--- src/rtl/spi_word_tx.sv ---
// spi_word_tx: streams 12-bit words from an upstream memory out as SPI mode-0
// frames (MSB first, one chip-select assertion per word, fixed CS gap).
// Optional receive capture of spi_miso is enabled by defining SPI_WORD_TX_RXCAP_EN.
module spi_word_tx #(
  parameter int unsigned CLK_DIV = 4,
  parameter int unsigned CS_GAP  = 4
) (
  input  logic        clk,
  input  logic        rst,
  input  logic        TranSPIen,
  input  logic [11:0] data2SPI,
  output logic        next_read,
  output logic        spi_sclk,
  output logic        spi_mosi,
  output logic        spi_csn,
  output logic        busy
`ifdef SPI_WORD_TX_RXCAP_EN
  ,
  input  logic        spi_miso,
  output logic [11:0] rx_data,
  output logic        rx_valid
`endif
);

  localparam int unsigned DW = 12;
  localparam int unsigned CW = 8;
  localparam int unsigned BW = 4;

  localparam logic [CW-1:0] DIV_LAST = CW'(CLK_DIV - 1);
  localparam logic [CW-1:0] GAP_LAST = CW'(CS_GAP - 1);
  localparam logic [BW-1:0] BIT_LAST = BW'(DW - 1);

  typedef enum logic [1:0] {IDLE, LOAD, SHIFT, GAP} state_t;

  state_t          state_q, state_d;
  logic [CW-1:0]   div_q, div_d;
  logic [CW-1:0]   gap_q, gap_d;
  logic [BW-1:0]   bit_q, bit_d;
  logic [DW-2:0]   sr_q, sr_d;       // bits still to be sent after the current one
  logic            sclk_q, sclk_d;
  logic            mosi_q, mosi_d;
  logic            csn_q, csn_d;
  logic            nr_q, nr_d;
  logic            busy_q, busy_d;
`ifdef SPI_WORD_TX_RXCAP_EN
  logic [DW-1:0]   rx_sr_q, rx_sr_d;
  logic [DW-1:0]   rx_data_q, rx_data_d;
  logic            rx_valid_q, rx_valid_d;
`endif

  // Next-state and output logic; counters reload at their terminal values.
  always_comb begin
    state_d = state_q;
    div_d   = div_q;
    gap_d   = gap_q;
    bit_d   = bit_q;
    sr_d    = sr_q;
    sclk_d  = sclk_q;
    mosi_d  = mosi_q;
    csn_d   = csn_q;
    nr_d    = 1'b0;
`ifdef SPI_WORD_TX_RXCAP_EN
    rx_sr_d    = rx_sr_q;
    rx_data_d  = rx_data_q;
    rx_valid_d = 1'b0;
`endif
    case (state_q)
      IDLE: begin
        if (TranSPIen) state_d = LOAD;
      end
      LOAD: begin
        sr_d    = data2SPI[DW-2:0];
        mosi_d  = data2SPI[DW-1];
        csn_d   = 1'b0;
        sclk_d  = 1'b0;
        bit_d   = '0;
        div_d   = '0;
        state_d = SHIFT;
`ifdef SPI_WORD_TX_RXCAP_EN
        rx_sr_d = '0;
`endif
      end
      SHIFT: begin
        if (div_q == DIV_LAST) begin
          div_d = '0;
          if (!sclk_q) begin
            sclk_d = 1'b1;
`ifdef SPI_WORD_TX_RXCAP_EN
            rx_sr_d = {rx_sr_q[DW-2:0], spi_miso};
`endif
          end else if (bit_q == BIT_LAST) begin
            sclk_d  = 1'b0;
            csn_d   = 1'b1;
            nr_d    = 1'b1;
            gap_d   = '0;
            state_d = GAP;
`ifdef SPI_WORD_TX_RXCAP_EN
            rx_data_d  = rx_sr_q;
            rx_valid_d = 1'b1;
`endif
          end else begin
            sclk_d = 1'b0;
            bit_d  = bit_q + BW'(1);
            mosi_d = sr_q[DW-2];
            sr_d   = {sr_q[DW-3:0], 1'b0};
          end
        end else begin
          div_d = div_q + CW'(1);
        end
      end
      GAP: begin
        if (gap_q == GAP_LAST) begin
          gap_d   = '0;
          state_d = TranSPIen ? LOAD : IDLE;
        end else begin
          gap_d = gap_q + CW'(1);
        end
      end
      default: state_d = IDLE;
    endcase
    busy_d = (state_d != IDLE);
  end

  // State and output registers with synchronous reset.
  always_ff @(posedge clk) begin
    if (rst) begin
      state_q <= IDLE;
      div_q   <= '0;
      gap_q   <= '0;
      bit_q   <= '0;
      sr_q    <= '0;
      sclk_q  <= 1'b0;
      mosi_q  <= 1'b0;
      csn_q   <= 1'b1;
      nr_q    <= 1'b0;
      busy_q  <= 1'b0;
`ifdef SPI_WORD_TX_RXCAP_EN
      rx_sr_q    <= '0;
      rx_data_q  <= '0;
      rx_valid_q <= 1'b0;
`endif
    end else begin
      state_q <= state_d;
      div_q   <= div_d;
      gap_q   <= gap_d;
      bit_q   <= bit_d;
      sr_q    <= sr_d;
      sclk_q  <= sclk_d;
      mosi_q  <= mosi_d;
      csn_q   <= csn_d;
      nr_q    <= nr_d;
      busy_q  <= busy_d;
`ifdef SPI_WORD_TX_RXCAP_EN
      rx_sr_q    <= rx_sr_d;
      rx_data_q  <= rx_data_d;
      rx_valid_q <= rx_valid_d;
`endif
    end
  end

  assign next_read = nr_q;
  assign spi_sclk  = sclk_q;
  assign spi_mosi  = mosi_q;
  assign spi_csn   = csn_q;
  assign busy      = busy_q;
`ifdef SPI_WORD_TX_RXCAP_EN
  assign rx_data   = rx_data_q;
  assign rx_valid  = rx_valid_q;
`endif

endmodule

--- config.mk ---
export PLATFORM = ihp-sg13g2
export DESIGN_NAME = spi_word_tx
export DESIGN_NICKNAME = d
export VERILOG_FILES = /design/src/rtl/spi_word_tx.sv
export SDC_FILE = /design/constraint.sdc
export NUM_CORES = 1
export LEC_CHECK = 0
export BUFFER_PORTS_ARGS = -buffer_cell sg13g2_buf_2
export CAP_MARGIN = 10
export CORE_ASPECT_RATIO = 1.1
export CORE_UTILIZATION = 40
export CTS_CLUSTER_DIAMETER = 200
export DETAILED_ROUTE_END_ITERATION = 8
export GPL_TIMING_DRIVEN = 0
export SLEW_MARGIN = 20
export SYNTH_ARGS = -nofsm -noshare
export SYNTH_HDL_FRONTEND = slang
export SYNTH_SLANG_ARGS = --single-unit
--- constraint.sdc ---
create_clock -name clk -period 1.1 [get_ports clk]
set_clock_uncertainty 0.15 [all_clocks]
set_input_delay 0.22 -clock clk [delete_from_list [all_inputs] [get_ports clk]]
set_output_delay 0.22 -clock clk [all_outputs]
set_load 0.05 [all_outputs]
--- ihp-sg13g2_excerpts/config.mk ---
# Some lines of ihp-sg13g2/config.mk
# The design's config.mk overrides what is set with ?=.
export DONT_USE_CELLS += \
sg13g2_lgcp_1 \
sg13g2_sighold \
sg13g2_slgcp_1 \
sg13g2_dfrbp_2
export MIN_ROUTING_LAYER    ?= Metal2
export MAX_ROUTING_LAYER    ?= Metal5
--- ihp-sg13g2_excerpts/tech.lef ---
# Some lines of ihp-sg13g2/lef/sg13g2_tech.lef
LAYER Metal1
  TYPE ROUTING ;
  DIRECTION HORIZONTAL ;
  PITCH 0.42 ;
  WIDTH 0.16 ;
END Metal1
LAYER Metal2
  TYPE ROUTING ;
  DIRECTION VERTICAL ;
  PITCH 0.48 ;
  WIDTH 0.20 ;
END Metal2
LAYER Metal3
  TYPE ROUTING ;
  DIRECTION HORIZONTAL ;
  PITCH 0.42 ;
  WIDTH 0.20 ;
END Metal3
LAYER Metal4
  TYPE ROUTING ;
  DIRECTION VERTICAL ;
  PITCH 0.48 ;
  WIDTH 0.20 ;
END Metal4
LAYER Metal5
  TYPE ROUTING ;
  DIRECTION HORIZONTAL ;
  PITCH 0.42 ;
  WIDTH 0.20 ;
END Metal5
# Some lines of ihp-sg13g2/lef/sg13g2_stdcell.lef
SITE CoreSite
  CLASS CORE ;
  SIZE 0.48 BY 3.78 ;
END CoreSite
--- ihp-sg13g2_excerpts/setRC.tcl ---
# Some lines of ihp-sg13g2/setRC.tcl
# kohm/um and pF/um, for estimates until the routed wires are extracted.
set_layer_rc -layer Metal2 -resistance 2.53519E-03 -capacitance 1.69121E-04
set_layer_rc -layer Metal3 -resistance 1.54329E-03 -capacitance 1.82832E-04
set_layer_rc -layer Metal4 -resistance 6.31424E-04 -capacitance 1.66454E-04
set_layer_rc -layer Metal5 -resistance 6.84051E-04 -capacitance 8.57431E-05
set_wire_rc -signal -resistance 2.07259E-03 -capacitance 1.73072E-04
set_wire_rc -clock -resistance 2.48603E-03 -capacitance 1.44812E-04
--- ihp-sg13g2_excerpts/cells.lib ---
/* Excerpt of the cell library that the flow read, with its values unchanged. It holds, for a
   selection of cell families, the type with the most total area after synthesis (run 1). It also
   covers part of the worst setup path after layout (run 1). Some of that path's arcs have their
   delay table, with only the index points near the path's slews and loads. Where several tables fit
   an arc's edges, the slowest sets its delay; tables that set no delay on this path are left out.
   Everything else is left out. */
/* ihp-sg13g2/lib/sg13g2_stdcell_typ_1p20V_25C.lib */
library (sg13g2_stdcell_typ_1p20V_25C) {
  delay_model : table_lookup;
  capacitive_load_unit (1,pf);
  leakage_power_unit : "1pW";
  time_unit : "1ns";
  voltage_unit : "1V";
  nom_temperature : 25;
  nom_voltage : 1.2;
  operating_conditions (sg13g2_stdcell_typ_1p20V_25C) {
    process : 1;
    temperature : 25;
    voltage : 1.2;
  }
  lu_table_template (TIMING_DELAY_7x7ds1) {
    variable_1 : input_net_transition;
    variable_2 : total_output_net_capacitance;
  }
  cell (sg13g2_a21oi_1) {
    area : 9.072;
    cell_leakage_power : 114.477;
    pin (Y) {
      direction : "output";
      function : "!((A1*A2)+B1)";
    }
    pin (A1) {
      direction : "input";
      capacitance : 0.00301392;
    }
    pin (A2) {
      direction : "input";
      capacitance : 0.00304949;
    }
    pin (B1) {
      direction : "input";
      capacitance : 0.00287829;
    }
  }
  cell (sg13g2_a21oi_2) {
    area : 14.5152;
    pin (Y) {
      direction : "output";
      function : "!((A1*A2)+B1)";
      timing () {
        related_pin : "A1";
        timing_sense : negative_unate;
        timing_type : combinational;
        cell_fall (TIMING_DELAY_7x7ds1) {
          index_1 ("0.174, 0.3294");
          index_2 ("0.001, 0.0468, 0.078");
          values ( \
            "0.0806653, 0.212489, 0.280869", \
            "0.103948, 0.270867, 0.350547" \
          );
        }
      }
    }
    pin (A1) {
      direction : "input";
      capacitance : 0.00581304;
    }
    pin (A2) {
      direction : "input";
      capacitance : 0.00608028;
    }
    pin (B1) {
      direction : "input";
      capacitance : 0.00564011;
    }
  }
  cell (sg13g2_buf_16) {
    area : 45.36;
    pin (X) {
      direction : "output";
      function : "A";
      timing () {
        related_pin : "A";
        timing_sense : positive_unate;
        timing_type : combinational;
        cell_fall (TIMING_DELAY_7x7ds1) {
          index_1 ("0.0186, 0.0966, 0.174");
          index_2 ("0.001, 0.3744");
          values ( \
            "0.0631229, 0.12956", \
            "0.100157, 0.167888", \
            "0.124746, 0.194519" \
          );
        }
      }
    }
    pin (A) {
      direction : "input";
      capacitance : 0.0170499;
    }
  }
  cell (sg13g2_buf_8) {
    area : 23.5872;
    pin (X) {
      direction : "output";
      function : "A";
      timing () {
        related_pin : "A";
        timing_sense : positive_unate;
        timing_type : combinational;
        cell_fall (TIMING_DELAY_7x7ds1) {
          index_1 ("0.0186, 0.0966");
          index_2 ("0.001, 0.1872");
          values ( \
            "0.0630408, 0.128584", \
            "0.100198, 0.166951" \
          );
        }
      }
    }
    pin (A) {
      direction : "input";
      capacitance : 0.00856578;
    }
  }
  cell (sg13g2_dfrbpq_1) {
    area : 48.9888;
    cell_leakage_power : 510.516;
    pin (Q) {
      direction : "output";
      function : "IQ";
    }
    pin (CLK) {
      direction : "input";
      capacitance : 0.00276968;
    }
    pin (D) {
      direction : "input";
      capacitance : 0.00141962;
    }
    pin (RESET_B) {
      direction : "input";
      capacitance : 0.00508666;
    }
    ff (IQ,IQN) {
      clear : "RESET_B'";
      clocked_on : "CLK";
      next_state : "D";
    }
  }
  cell (sg13g2_dfrbpq_2) {
    area : 50.8032;
    pin (Q) {
      direction : "output";
      function : "IQ";
      timing () {
        related_pin : "CLK";
        timing_sense : non_unate;
        timing_type : rising_edge;
        cell_fall (TIMING_DELAY_7x7ds1) {
          index_1 ("0.0186, 0.0966");
          index_2 ("0.001, 0.0468");
          values ( \
            "0.166796, 0.229169", \
            "0.204373, 0.266674" \
          );
        }
      }
    }
    pin (CLK) {
      direction : "input";
      capacitance : 0.00277906;
    }
    pin (D) {
      direction : "input";
      capacitance : 0.00142328;
    }
    pin (RESET_B) {
      direction : "input";
      capacitance : 0.00513072;
    }
    ff (IQ,IQN) {
      clear : "RESET_B'";
      clocked_on : "CLK";
      next_state : "D";
    }
  }
  cell (sg13g2_mux2_1) {
    area : 18.144;
    cell_leakage_power : 246.339;
    pin (X) {
      direction : "output";
      function : "(!S*A0)+(S*A1)";
      timing () {
        related_pin : "S";
        timing_sense : negative_unate;
        timing_type : combinational;
        when : "(A0 * !A1)";
        cell_rise (TIMING_DELAY_7x7ds1) {
          index_1 ("0.0186, 0.0966, 0.174");
          index_2 ("0.001, 0.0234");
          values ( \
            "0.115562, 0.184804", \
            "0.148863, 0.218209", \
            "0.169573, 0.238893" \
          );
        }
      }
    }
    pin (A0) {
      direction : "input";
      capacitance : 0.00278055;
    }
    pin (A1) {
      direction : "input";
      capacitance : 0.00288461;
    }
    pin (S) {
      direction : "input";
      capacitance : 0.00505031;
    }
  }
  cell (sg13g2_nand2_1) {
    area : 7.2576;
    cell_leakage_power : 81.2456;
    pin (Y) {
      direction : "output";
      function : "!(A*B)";
    }
    pin (A) {
      direction : "input";
      capacitance : 0.00288593;
    }
    pin (B) {
      direction : "input";
      capacitance : 0.00297812;
    }
  }
  cell (sg13g2_nor2b_1) {
    area : 9.072;
    cell_leakage_power : 130.258;
    pin (Y) {
      direction : "output";
      function : "!(A+!B_N)";
    }
    pin (A) {
      direction : "input";
      capacitance : 0.00292348;
    }
    pin (B_N) {
      direction : "input";
      capacitance : 0.00226593;
    }
  }
  cell (sg13g2_nor4_2) {
    area : 21.7728;
    pin (Y) {
      direction : "output";
      function : "!(A+B+C+D)";
      timing () {
        related_pin : "B";
        timing_sense : negative_unate;
        timing_type : combinational;
        cell_rise (TIMING_DELAY_7x7ds1) {
          index_1 ("0.0186, 0.0966, 0.174");
          index_2 ("0.001, 0.0468");
          values ( \
            "0.106402, 0.381209", \
            "0.131772, 0.407908", \
            "0.148284, 0.429142" \
          );
        }
      }
    }
    pin (A) {
      direction : "input";
      capacitance : 0.00575888;
    }
    pin (B) {
      direction : "input";
      capacitance : 0.00571716;
    }
    pin (C) {
      direction : "input";
      capacitance : 0.00567206;
    }
    pin (D) {
      direction : "input";
      capacitance : 0.00553397;
    }
  }
  cell (sg13g2_or3_2) {
    area : 14.5152;
    pin (X) {
      direction : "output";
      function : "(A+B+C)";
      timing () {
        related_pin : "A";
        timing_sense : positive_unate;
        timing_type : combinational;
        cell_fall (TIMING_DELAY_7x7ds1) {
          index_1 ("0.0186, 0.0966");
          index_2 ("0.001, 0.0468");
          values ( \
            "0.167108, 0.257825", \
            "0.194383, 0.285691" \
          );
        }
      }
    }
    pin (A) {
      direction : "input";
      capacitance : 0.00258569;
    }
    pin (B) {
      direction : "input";
      capacitance : 0.00252154;
    }
    pin (C) {
      direction : "input";
      capacitance : 0.00239671;
    }
  }
}
After elaboration in Yosys (flattened, before gate mapping) --
Index checks and enable logic that the tools add are counted. Widths: inputs -> output; s select.
Storage, ports and cells: register bits 38, output and inout port bits 5, logic and storage cells 69
Operators by class: add/sub/neg operators 3, equality and inequality tests 10, mux-type cells 34, bitwise gates (word level) 3, reduce and logical (&&, ||, !) cells 9
Operator list (count):
- $mux 8 | 5
- $mux 11 | 3
- $pmux 8 s2 | 2
- $pmux 11 s2 | 1
- $add 8x1->8 const B | 2
- $eq 8x2->1 const B | 2
- $mux 4 | 3
- $reduce_and 4->1 | 3
- $mux 1 | 10
- $mux 2 | 5
- $ne 2x2->1 const B | 4
- $pmux 2 s4 | 1
- $pmux 4 s2 | 1
- $pmux 1 s2 | 3
- $reduce_bool 2->1 | 3
- $add 4x1->4 const B | 1
- $eq 2x2->1 const B | 2
- $eq 4x4->1 const B | 1
- $reduce_or 4->1 | 1
- $not 1->1 | 3
- $eq 2x1->1 const B | 1
- $logic_not 2->1 | 1
- $reduce_and 2->1 | 1

Depth between registers and ports, before layout --
Gate-level depths: netlist (run 1).
depth in word-level cells 6, depth in mapped cells 6, depth with buffers taken out 4

Worst setup path before layout (run 1) --
OpenSTA, ideal clock, no wires.
kind reg2reg, start point register sclk_q (netlist: spi_sclk), end point register gap_q[0], library setup time 143 ps, data arrival time 1012 ps, path slack -206 ps, stages on the path, launching flop included 5, cells stage by stage dfrbpq_1 -> nor2b_1 -> nand4_1 -> o21ai_1 -> a221oi_1
On the way: longest elaborated chain between the ends 2
RTL lines:
- start: declaration | line 40 | logic sclk_q, sclk_d;
- start signal: assignment | line 148 | sclk_q <= sclk_d;
- $ne 2x2->1 (no line)
- $reduce_and 4->1 (no line)
- end signal: assignment | line 145 | gap_q <= gap_d;
- end: declaration | line 37 | logic [CW-1:0] gap_q, gap_d;
No other way between the ends. A chain may end at the register's enable or synchronous reset.

Final worst setup path (run 1) --
start point register div_q[3], end point register sr_q[5]
On the way: longest elaborated chain between the ends 3
RTL lines:
- start: declaration | line 36 | logic [CW-1:0] div_q, div_d;
- start signal: assignment | line 144 | div_q <= div_d;
- $eq 8x2->1 | line 84 | if (div_q == DIV_LAST) begin
- $ne 2x2->1 (no line)
- $reduce_and 4->1 (no line)
- end signal: assignment | line 147 | sr_q <= sr_d;
- end: declaration | line 39 | logic [DW-2:0] sr_q, sr_d;
No other way between the ends.

Cells and area after synthesis (run 1), for the excerpt's cell types --
Cells by type:
- dfrbpq_1 | count 38, area of all instances 1861.6 um2
- a21oi_1 | count 28, area of all instances 254.0 um2
- nand2_1 | count 35, area of all instances 254.0 um2
- mux2_1 | count 12, area of all instances 217.7 um2
- nor2b_1 | count 23, area of all instances 208.7 um2
- nor4_2 | count 1, area of all instances 21.8 um2
- a21oi_2 | count 1, area of all instances 14.5 um2
- or3_2 | count 1, area of all instances 14.5 um2
- other types (22) | count 145, area of all instances 1357.1 um2
- all cells | count 284, area of all instances 4203.9 um2

Worst setup path after layout (run 1), arc by arc --
Loads are pin plus wire capacitance. Wire resistance can move a delay away from a plain table lookup.
Start of the path: kind reg2reg, clock arrival at the launching flip-flop 0.2322 ns
Arc by arc:
- dfrbpq_2 | pins CLK to Q, edge in and out rise to fall, wire delay to the input 0.0000 ns, input slew 0.0430 ns, fanout 2, output load 0.0088 pF, cell delay 0.1891 ns
- or3_2 | pins A to X, edge in and out fall to fall, wire delay to the input 0.0001 ns, input slew 0.0275 ns, fanout 4, output load 0.0198 pF, cell delay 0.2075 ns
- nor4_2 | pins B to Y, edge in and out fall to rise, wire delay to the input 0.0002 ns, input slew 0.0655 ns, fanout 2, output load 0.0139 pF, cell delay 0.1991 ns
- a21oi_2 | pins A1 to Y, edge in and out rise to fall, wire delay to the input 0.0002 ns, input slew 0.1806 ns, fanout 2, output load 0.0169 pF, cell delay 0.1278 ns
- buf_8 | pins A to X, edge in and out fall to fall, wire delay to the input 0.0002 ns, input slew 0.0898 ns, fanout 2, output load 0.0257 pF, cell delay 0.1056 ns
- buf_16 | pins A to X, edge in and out fall to fall, wire delay to the input 0.0008 ns, input slew 0.0270 ns, fanout 8, output load 0.0568 pF, cell delay 0.0769 ns
- mux2_1 | pins S to X, edge in and out fall to rise, wire delay to the input 0.0002 ns, input slew 0.0262 ns, fanout 1, output load 0.0060 pF, cell delay 0.1343 ns
At the end point: data arrival time 1.2743 ns, data required time 1.0610 ns, path slack -0.2132 ns

==> results of run 1 <==
## sequential cells by signal, summed over array words and instances, names as in the netlist
signal,count
bit_q,4
busy,1
div_q,8
gap_q,8
next_read,1
spi_csn,1
spi_mosi,1
spi_sclk,1
sr_q,11
state_q,2
## cells by family after synthesis
group           after synthesis  synth area share (%)
compound gates               61                  14.5
xor+xnor                      1                 0.345
buf+inv                      30                  4.96
flops                        38                  44.3
mux                          12                  5.18
other cells                   1                 0.173
simple gates                141                  30.5
## metrics by stage
step | cell area [sq um] | total power, uW | utilization, %
after floorplan | 4500 | 2190 | -
after global placement | 4660 | 2280 | 45.2
after detailed placement | 4770 | 2300 | 46.2
after CTS | 5530 | 3120 | 53.6
after global routing | 5910 | 3320 | 57.3
final | 5910 | 3190 | 57.3
## path summary, 6_finish.rpt
| kind | startpoint | endpoint | slack, ps | cells after the start |
|---|---|---|---|---|
| min reg2reg | spi_csn | spi_csn | 180 | 2 |
| max | div_q[3] | sr_q[5] | -210 | 6 |
| max reg2reg | div_q[3] | sr_q[5] | -210 | 6 |
| min | TranSPIen | busy | 40 | 3 |
## routing by layer
metal	share of wire, %	global-route usage [%]
Metal5	0	0
Metal4	9.0	0.331
Metal3	39	9.43
Metal2	52	19.4
## area by class of cell
cell class | instances | share of cell area (%)
Tie cell | 38 | 4.67
Buffer | 16 | 4.24
Multi-Input combinational cell | 215 | 38.1
Inverter | 13 | 1.32
Sequential cell | 38 | 31.9
Timing Repair Buffer | 83 | 16.7
Clock inverter | 2 | 0.184
Clock buffer | 14 | 2.83
## timing repair
item	in CTS	in global routing
setup buffers	33	20
pin swaps	19	32
resized for setup	59	33
endpoints found under the setup margin	38	37
endpoints found under the hold margin	0	0
## layout by cell type, fill, tap and decap left out, drive strengths merged, types with 8 or more instances in the layout
cell    count
o21ai      19
nor3       11
nor4        8
nand2      35
nor2b      23
buf       113
nor2       16
nand4       8
a21oi      29
mux2       12
inv        15
tiehi      38
dfrbpq     38
nand2b      9
## synth_stat cells, drive strengths merged, types with 2 or more instances
cell,count
and3,3
or2,5
nand3,6
mux2,12
o21ai,19
buf,17
nand2b,9
or3,2
a221oi,6
nand3b,4
nand2,35
a22oi,3
nor4,8
nor2,16
inv,13
a21o,4
or4,3
a21oi,29
and2,7
dfrbpq,38
nor2b,23
nor3,11
nand4,8
## worst max-delay path, cell delays in order, from the launching register on
cell	delay, ps
dfrbpq_2	190
or3_2	210
nor4_2	200
a21oi_2	130
buf_8	110
buf_16	80
mux2_1	130
## power groups by stage
stage	sequential (uW)	clock, uW	combinational [uW]
floorplan	1990	0	208
global placement	1980	0	300
detailed placement	1980	0	327
CTS	1950	727	439
global route	1960	796	560
finish	1960	713	522
==> flow_metrics.env, run 1 <==
export IMPL_syn_area_per_cell_sq_um=14.8
export IMPL_routedWlPerCell_um=23.6
export IMPL_clk_pin_slew_ps=50
export IMPL_synth_flop_cell="dfrbpq_1"
export IMPL_netlist_top_cells_area="dfrbpq_1, nand2_1, a21oi_1"
export IMPL_io_buffers=18
export IMPL_fill_cells=554
export IMPL_vias=2485
export IMPL_initial_utilization_pct=40.8
export IMPL_path_class="reg2reg"
export IMPL_power_frac_seq_pct=61.3
export IMPL_stdcell_count=419
export IMPL_multiInputGateArea_sq_mm=0.00225
export IMPL_yosysUniqueCellTypes=30
export IMPL_p_int_uw=2570
export IMPL_grt_total_usage_pct=6.92
export IMPL_tritoncts="done"
export IMPL_dieArea_sq_mm=0.0189
export IMPL_fin_crit_sh_pct=119
export IMPL_dp_slack_ps=-544
export IMPL_irDropWorstVdd_mv=5.98
export IMPL_cts_buffer_depth=2
export IMPL_grt_pass1_wl_um=14400
export IMPL_coreArea_sq_mm=0.0103
export IMPL_cts_sinks=38
export IMPL_die_h_um=143
export IMPL_tightest_slew_ps=215
export IMPL_worstSetupStartpointType="register"
export IMPL_hold_ws_ps=39.2
export IMPL_synth_top_area_cell="dfrbpq_1"
export IMPL_p_switching_uw=627
export IMPL_rsz0062_at_grt="yes"
export IMPL_slew_violations=0
export IMPL_post_drt_via_cell_ratio=5.93
export IMPL_antenna_found_initial=0
export IMPL_die_x_um=133
export IMPL_cp_required_ps=1060
export IMPL_timing_final_crit_period_ps=1310
export IMPL_grt_pass1_vias=2311
export IMPL_dp_hpwl_um=6350
export IMPL_htree_levels=3
export IMPL_ff_latch_area_sq_mm=0.00189
export IMPL_place_congestion=0.463
export IMPL_max_slew_margin_pct=91.4
export IMPL_synth_cells=284
export IMPL_tns_ps=-5370
export IMPL_combPwrFrac_pct=16.3
export IMPL_diodes=0
export IMPL_globalRoute_totalOverflow=0
export IMPL_nWellTaps=0
export IMPL_maxCapViolCount=0
export IMPL_clk_latency_ps=240
export IMPL_wl_metal4_um=892
export IMPL_setup_ws_ps=-213
export IMPL_dr_wl_metal3_um=3830
export IMPL_violations="setup timing"
export IMPL_dp_cells=354
export IMPL_finalHoldViolations=0
export IMPL_ant_nets=0
export IMPL_drive_gt1_share_pct=24.8
export IMPL_drc_errors=0
export IMPL_status="complete, but fails checks"
export IMPL_yosys_warnings=1
export IMPL_drt_total_wl_um=9880
export IMPL_clkPwrFrac_pct=22.3
export IMPL_synth_top_area_share_pct=44.3
export IMPL_fmax_mhz=761
export IMPL_crit_arrival_ps=1270
export IMPL_syn_area_sq_mm=0.00420
export IMPL_min_path_type="in2reg"
export IMPL_p_leak_uw=0.314
export IMPL_rows=28
export IMPL_hold_buffers=0
export IMPL_drv_fanout=0
export IMPL_area_growth_syn_to_layout_pct=40.5
export IMPL_drt_iter0_drc=216
export IMPL_crit_path_end_kind="register"
export IMPL_firstDrtPassIters=4
export IMPL_setup_viol=34
export IMPL_swShare_pct=19.6
export IMPL_pin_count=20
export IMPL_critPathMaxFanout=8
export IMPL_root_buffer="buf_4"
export IMPL_grt_max_degree=9
export IMPL_fin_nets=429
export IMPL_power_density_mw_per_mm2=541
export IMPL_cts_buffers=9
export IMPL_ys_seq_area_share_pct=44.3
export IMPL_ys_seq_elements=38
export IMPL_wl_metal2_um=5160
Note: power is estimated with default switching activity, not from simulation.
==> inputs of run 2 (changes only) <==
Settings changed: CTS_BUF_LIST set to sg13g2_buf_4, MAX_ROUTING_LAYER set to Metal4.
==> flow_metrics.env, run 2 (synthesis gave the netlist of run 1 again) <==
export IMPL_htree_levels=3
export IMPL_clk_pin_slew_ps=50
export IMPL_fmax_mhz=754
export IMPL_reg2reg_from="div_q[5]"
export IMPL_cts_buffer_depth=2
export IMPL_dp_hpwl_um=6350
export IMPL_hp_start="TranSPIen"
export IMPL_diodes=0
export IMPL_critPathBufInv=2
export IMPL_cp_required_ps=1060
export IMPL_die_h_um=143
export IMPL_finalHoldViolations=0
export IMPL_reg_largest_list="sr_q (11), div_q (8), gap_q (8)"
export IMPL_min_path_cells=3
export IMPL_setup_ws_ps=-226
export IMPL_final_cell_mix="buf_1, tiehi, buf_2, nand2_1, dfrbpq_1"
export IMPL_irDropWorstVdd_mv=6.96
export IMPL_path_class="reg2reg"
export IMPL_tightest_slew_ps=203
export IMPL_ant_nets=0
export IMPL_grt_pass1_vias=2326
export IMPL_maxCapViolCount=0
export IMPL_fill_cells=552
export IMPL_clk_latency_ps=230
export IMPL_worstReg2RegEnd="sr_q[5]"
export IMPL_pin_count=20
export IMPL_area_growth_syn_to_layout_pct=39.1
export IMPL_place_congestion=0.569
export IMPL_drt_total_wl_um=9740
export IMPL_wl_metal4_um=832
export IMPL_largest_register="sr_q"
export IMPL_reg2reg_setup_slack_ps=-230
export IMPL_tritoncts="done"
export IMPL_vias=2476
export IMPL_drive_gt1_share_pct=24.6
export IMPL_grt_pass1_wl_um=14600
export IMPL_slew_violations=0
export IMPL_dieArea_sq_mm=0.0189
export IMPL_grt_max_degree=9
export IMPL_critPathTopFamily="simple AND/OR/NAND/NOR gates"
export IMPL_rsz0062_at_grt="yes"
export IMPL_routedWlPerCell_um=23.1
export IMPL_cts_sinks=38
export IMPL_cts_buffers=9
export IMPL_max_stage_delay_ps=220
export IMPL_firstDrtPassIters=4
export IMPL_min_path_type="in2reg"
export IMPL_worstSetupStartpointType="register"
export IMPL_tns_ps=-5680
export IMPL_rr_worst_depth=6
export IMPL_die_x_um=133
export IMPL_post_drt_via_cell_ratio=5.87
export IMPL_drv_fanout=0
export IMPL_critPathMaxFanout=8
export IMPL_hold_buffers=0
export IMPL_rows=28
export IMPL_drt_iter0_drc=217
export IMPL_holdPathEnd="busy"
export IMPL_crit_arrival_ps=1280
export IMPL_grt_total_usage_pct=9.80
export IMPL_globalRoute_totalOverflow=0
export IMPL_path_cells="or2_2 > nor4_2 > a21oi_2 > buf_8 > buf_16 > mux2_1"
export IMPL_status="complete, but fails checks"
export IMPL_hold_ws_ps=34.9
export IMPL_dr_wl_metal3_um=3750
export IMPL_initial_utilization_pct=40.8
export IMPL_largest_reg_flops=11
export IMPL_wl_metal2_um=5150
export IMPL_root_buffer="buf_4"
export IMPL_max_slew_margin_pct=91.9
export IMPL_layout_commonest_cell="buf_1"
export IMPL_fin_nets=432
export IMPL_timing_final_crit_period_ps=1330
export IMPL_slowest_stage="dfrbpq_1"
export IMPL_fin_crit_sh_pct=121
export IMPL_power_density_mw_per_mm2=534
export IMPL_coreArea_sq_mm=0.0103
export IMPL_drc_errors=0
export IMPL_violations="setup timing"
export IMPL_p_leak_uw=0.316
export IMPL_crit_path_end_kind="register"
export IMPL_antenna_found_initial=0
export IMPL_nWellTaps=0
export IMPL_setup_viol=35
export IMPL_io_buffers=18
run 2: what timing repair did:
item / in CTS / in global routing
pin swaps: 23 / 27
endpoints found under the setup margin: 38 / 37
gates resized for setup: 59 / 32
setup buffers: 36 / 18
run 2: worst max path at each step:
stage / cells past startpoint / endpoint / slack [ps] / startpoint
finish: 6 / sr_q[5] / -230 / div_q[5]
global route: 7 / gap_q[3] / -280 / div_q[4]
CTS: 6 / sr_q[5] / -200 / div_q[7]
detailed placement: 8 / sr_q[5] / -540 / state_q[0]
global placement: 4 / gap_q[3] / -330 / bit_q[3]
floorplan: 5 / gap_q[3] / -80 / div_q[4]
run 2: worst min-delay path: cells and delay by family:
kind	cells	cell delay, ps
compound gates	1	60
buf+inv	2	100
run 2: final cells by class:
class | count | area, sq um | share of cell area, %
plain buffers | 16 | 229 | 3.91
clock buffers | 9 | 131 | 2.23
repair buffers | 86 | 945 | 16.2
multi-input cells | 215 | 2270 | 38.8
flip-flops and latches | 38 | 1880 | 32.2
inverters | 13 | 78.0 | 1.33
tie cells | 38 | 276 | 4.72
clock inverters | 7 | 38.1 | 0.652
run 2: power breakdown:
group | switching [uW] | internal, uW
registers | 23.1 | 1930
logic | 241 | 253
clock network | 352 | 319
total | 616 | 2510
run 2: metal layers:
layer   vias to the layer above  global-route usage [%]  part of all wire, %
Metal5                        -                       -                    0
Metal1                     1254                       -                    -
Metal3                      115                    9.45                   39
Metal4                        0                   0.255                  8.5
Metal2                     1107                    19.8                   53
run 2: metrics by stage:
step	utilization [%]	cell area [sq um]	power [uW]	cells	worst slack [ps]
floorplan	-	4500	2190	321	-78.7
global placement	45.2	4660	2280	339	-326
detailed placement	46.2	4770	2300	354	-544
CTS	53.7	5540	3090	405	-201
global route	56.7	5850	3250	422	-284
finish	56.7	5850	3120	422	-226
==> inputs of run 3 (changes only) <==
Clock period 1.1 ns to 1.4 ns, I/O delays scaled along.
==> flow_metrics.env, run 3 (synthesis gave the netlist of run 1 again) <==
export IMPL_rows=28
export IMPL_timing_final_crit_period_ps=1330
export IMPL_coreArea_sq_mm=0.0103
export IMPL_grt_total_usage_pct=9.02
export IMPL_grt_max_degree=9
export IMPL_grt_pass1_vias=2148
export IMPL_firstDrtPassIters=4
export IMPL_fmax_mhz=753
export IMPL_maxCapViolCount=0
export IMPL_routedWlPerCell_um=22.4
export IMPL_cp_required_ps=1320
export IMPL_antenna_found_initial=0
export IMPL_slew_violations=0
export IMPL_io_buffers=18
export IMPL_place_congestion=0.548
export IMPL_fin_nets=387
export IMPL_crit_path_end_kind="register"
export IMPL_path_class="reg2reg"
export IMPL_post_drt_via_cell_ratio=5.96
export IMPL_largest_register="sr_q"
export IMPL_status="finished clean"
export IMPL_drt_iter0_drc=219
export IMPL_htree_levels=3
export IMPL_largest_reg_flops=11
export IMPL_vias=2216
export IMPL_die_h_um=143
export IMPL_diodes=0
export IMPL_worstSetupStartpointType="register"
export IMPL_nWellTaps=0
export IMPL_power_density_mw_per_mm2=459
export IMPL_reg2reg_setup_slack_ps=70
export IMPL_setup_viol=0
export IMPL_grt_pass1_wl_um=13600
export IMPL_globalRoute_totalOverflow=0
export IMPL_critPathTopFamily="simple AND/OR/NAND/NOR gates"
export IMPL_crit_path_start="state_q[0]"
export IMPL_critPathBufInv=2
export IMPL_stdcell_count=372
export IMPL_cts_sinks=38
export IMPL_crit_arrival_ps=1250
export IMPL_hold_ws_ps=113
export IMPL_irDropWorstVdd_mv=1.81
export IMPL_drt_total_wl_um=8340
export IMPL_path_cells="buf_1 > buf_2 > nand3b_1 > or2_1 > a221oi_1"
export IMPL_max_slew_margin_pct=87.4
export IMPL_final_cell_mix="tiehi, nand2_1, dfrbpq_1, a21oi_1, buf_1"
export IMPL_reg2reg_from="state_q[0]"
export IMPL_root_buffer="buf_4"
export IMPL_die_x_um=133
export IMPL_min_path_type="in2reg"
export IMPL_area_growth_syn_to_layout_pct=19.3
export IMPL_max_stage_delay_ps=220
export IMPL_layout_commonest_cell="tiehi"
export IMPL_dp_slack_ps=-230
export IMPL_cts_buffers=9
export IMPL_drc_errors=0
export IMPL_finalCoreUtilization_pct=48.6
export IMPL_worstReg2RegEnd="gap_q[3]"
export IMPL_setup_ws_ps=72.0
export IMPL_rr_worst_depth=5
export IMPL_slowest_stage="dfrbpq_2"
export IMPL_hold_buffers=0
export IMPL_dp_hpwl_um=6280
export IMPL_tritoncts="done"
export IMPL_dp_cells=354
export IMPL_crit_cells=5
export IMPL_drv_fanout=0
export IMPL_dieArea_sq_mm=0.0189
export IMPL_reg_largest_list="sr_q (11), div_q (8), gap_q (8)"
export IMPL_pin_count=20
export IMPL_ant_nets=0
export IMPL_fin_crit_sh_pct=94.9
export IMPL_tightest_slew_ps=316
export IMPL_p_leak_uw=0.346
export IMPL_clk_pin_slew_ps=40
export IMPL_drive_gt1_share_pct=13.4
export IMPL_initial_utilization_pct=40.8
export IMPL_finalHoldViolations=0
export IMPL_critPathCapture="gap_q[3]"
export IMPL_cts_buffer_depth=2
export IMPL_critPathMaxFanout=8
export IMPL_clk_latency_ps=230
run 3: cell count changes in the layout (fill, tap and decap cells not counted), moves of 7 or more:
cell | previous run | this run
dfrbpq_2 | 11 | 4
buf_2 | 35 | 25
dfrbpq_1 | 27 | 34
buf_8 | 13 | 1
buf_1 | 45 | 26
run 3: routing by layer:
metal   up-vias  part of all wire [%]  wire length (um)  track usage [%]
Metal5        -                     0                 0                -
Metal4        0                   6.2               515            0.127
Metal3       63                    39              3270             8.62
Metal2      996                    55              4560             18.5
Metal1     1157                     -                 -                -
run 3: per-stage QoR:
step	total power, uW	setup TNS, ps	instance area (sq um)
after floorplan	1720	0	4470
final	2300	0	5020
after detailed placement	1810	-2670	4740
after global placement	1790	-132	4640
after global routing	2390	-1.53	5020
after CTS	2310	0	4950
run 3: what timing repair did:
item                       CTS  global route
setup endpoints to repair   22            25
setup buffers                5             3
pin swaps                    3             4
resized for setup            9            10
run 3: final cells by class:
type,instances,area [sq um]
buffer,16,131
clock buffer,9,131
clock inverter,2,10.9
fill,637,5300
inverter,13,70.8
multi-input combinational,215,2150
sequential,38,1870
tie,38,276
timing repair buffer,41,381
run 3: power by group:
group / total (uW) / switching, uW / internal (uW)
Combinational: 273 / 159 / 114
Sequential: 1540 / 18.5 / 1520
Clock: 491 / 251 / 240
run 3: worst min path at each step:
stage / startpoint / to / slack [ps] / depth (start not counted)
floorplan: bit_q[1] / bit_q[1] / 140 / 2
global placement: bit_q[1] / bit_q[1] / 150 / 2
detailed placement: bit_q[1] / bit_q[1] / 160 / 2
CTS: TranSPIen / state_q[0] / 100 / 3
global route: TranSPIen / state_q[0] / 110 / 3
finish: TranSPIen / state_q[0] / 110 / 3
run 3: tightest hold or removal path, delay by kind of cell:
family	cells	cell delay (ps)
AOI/OAI and AO/OA	1	60
buffers and inverters	1	60
and+or+nand+nor	1	60
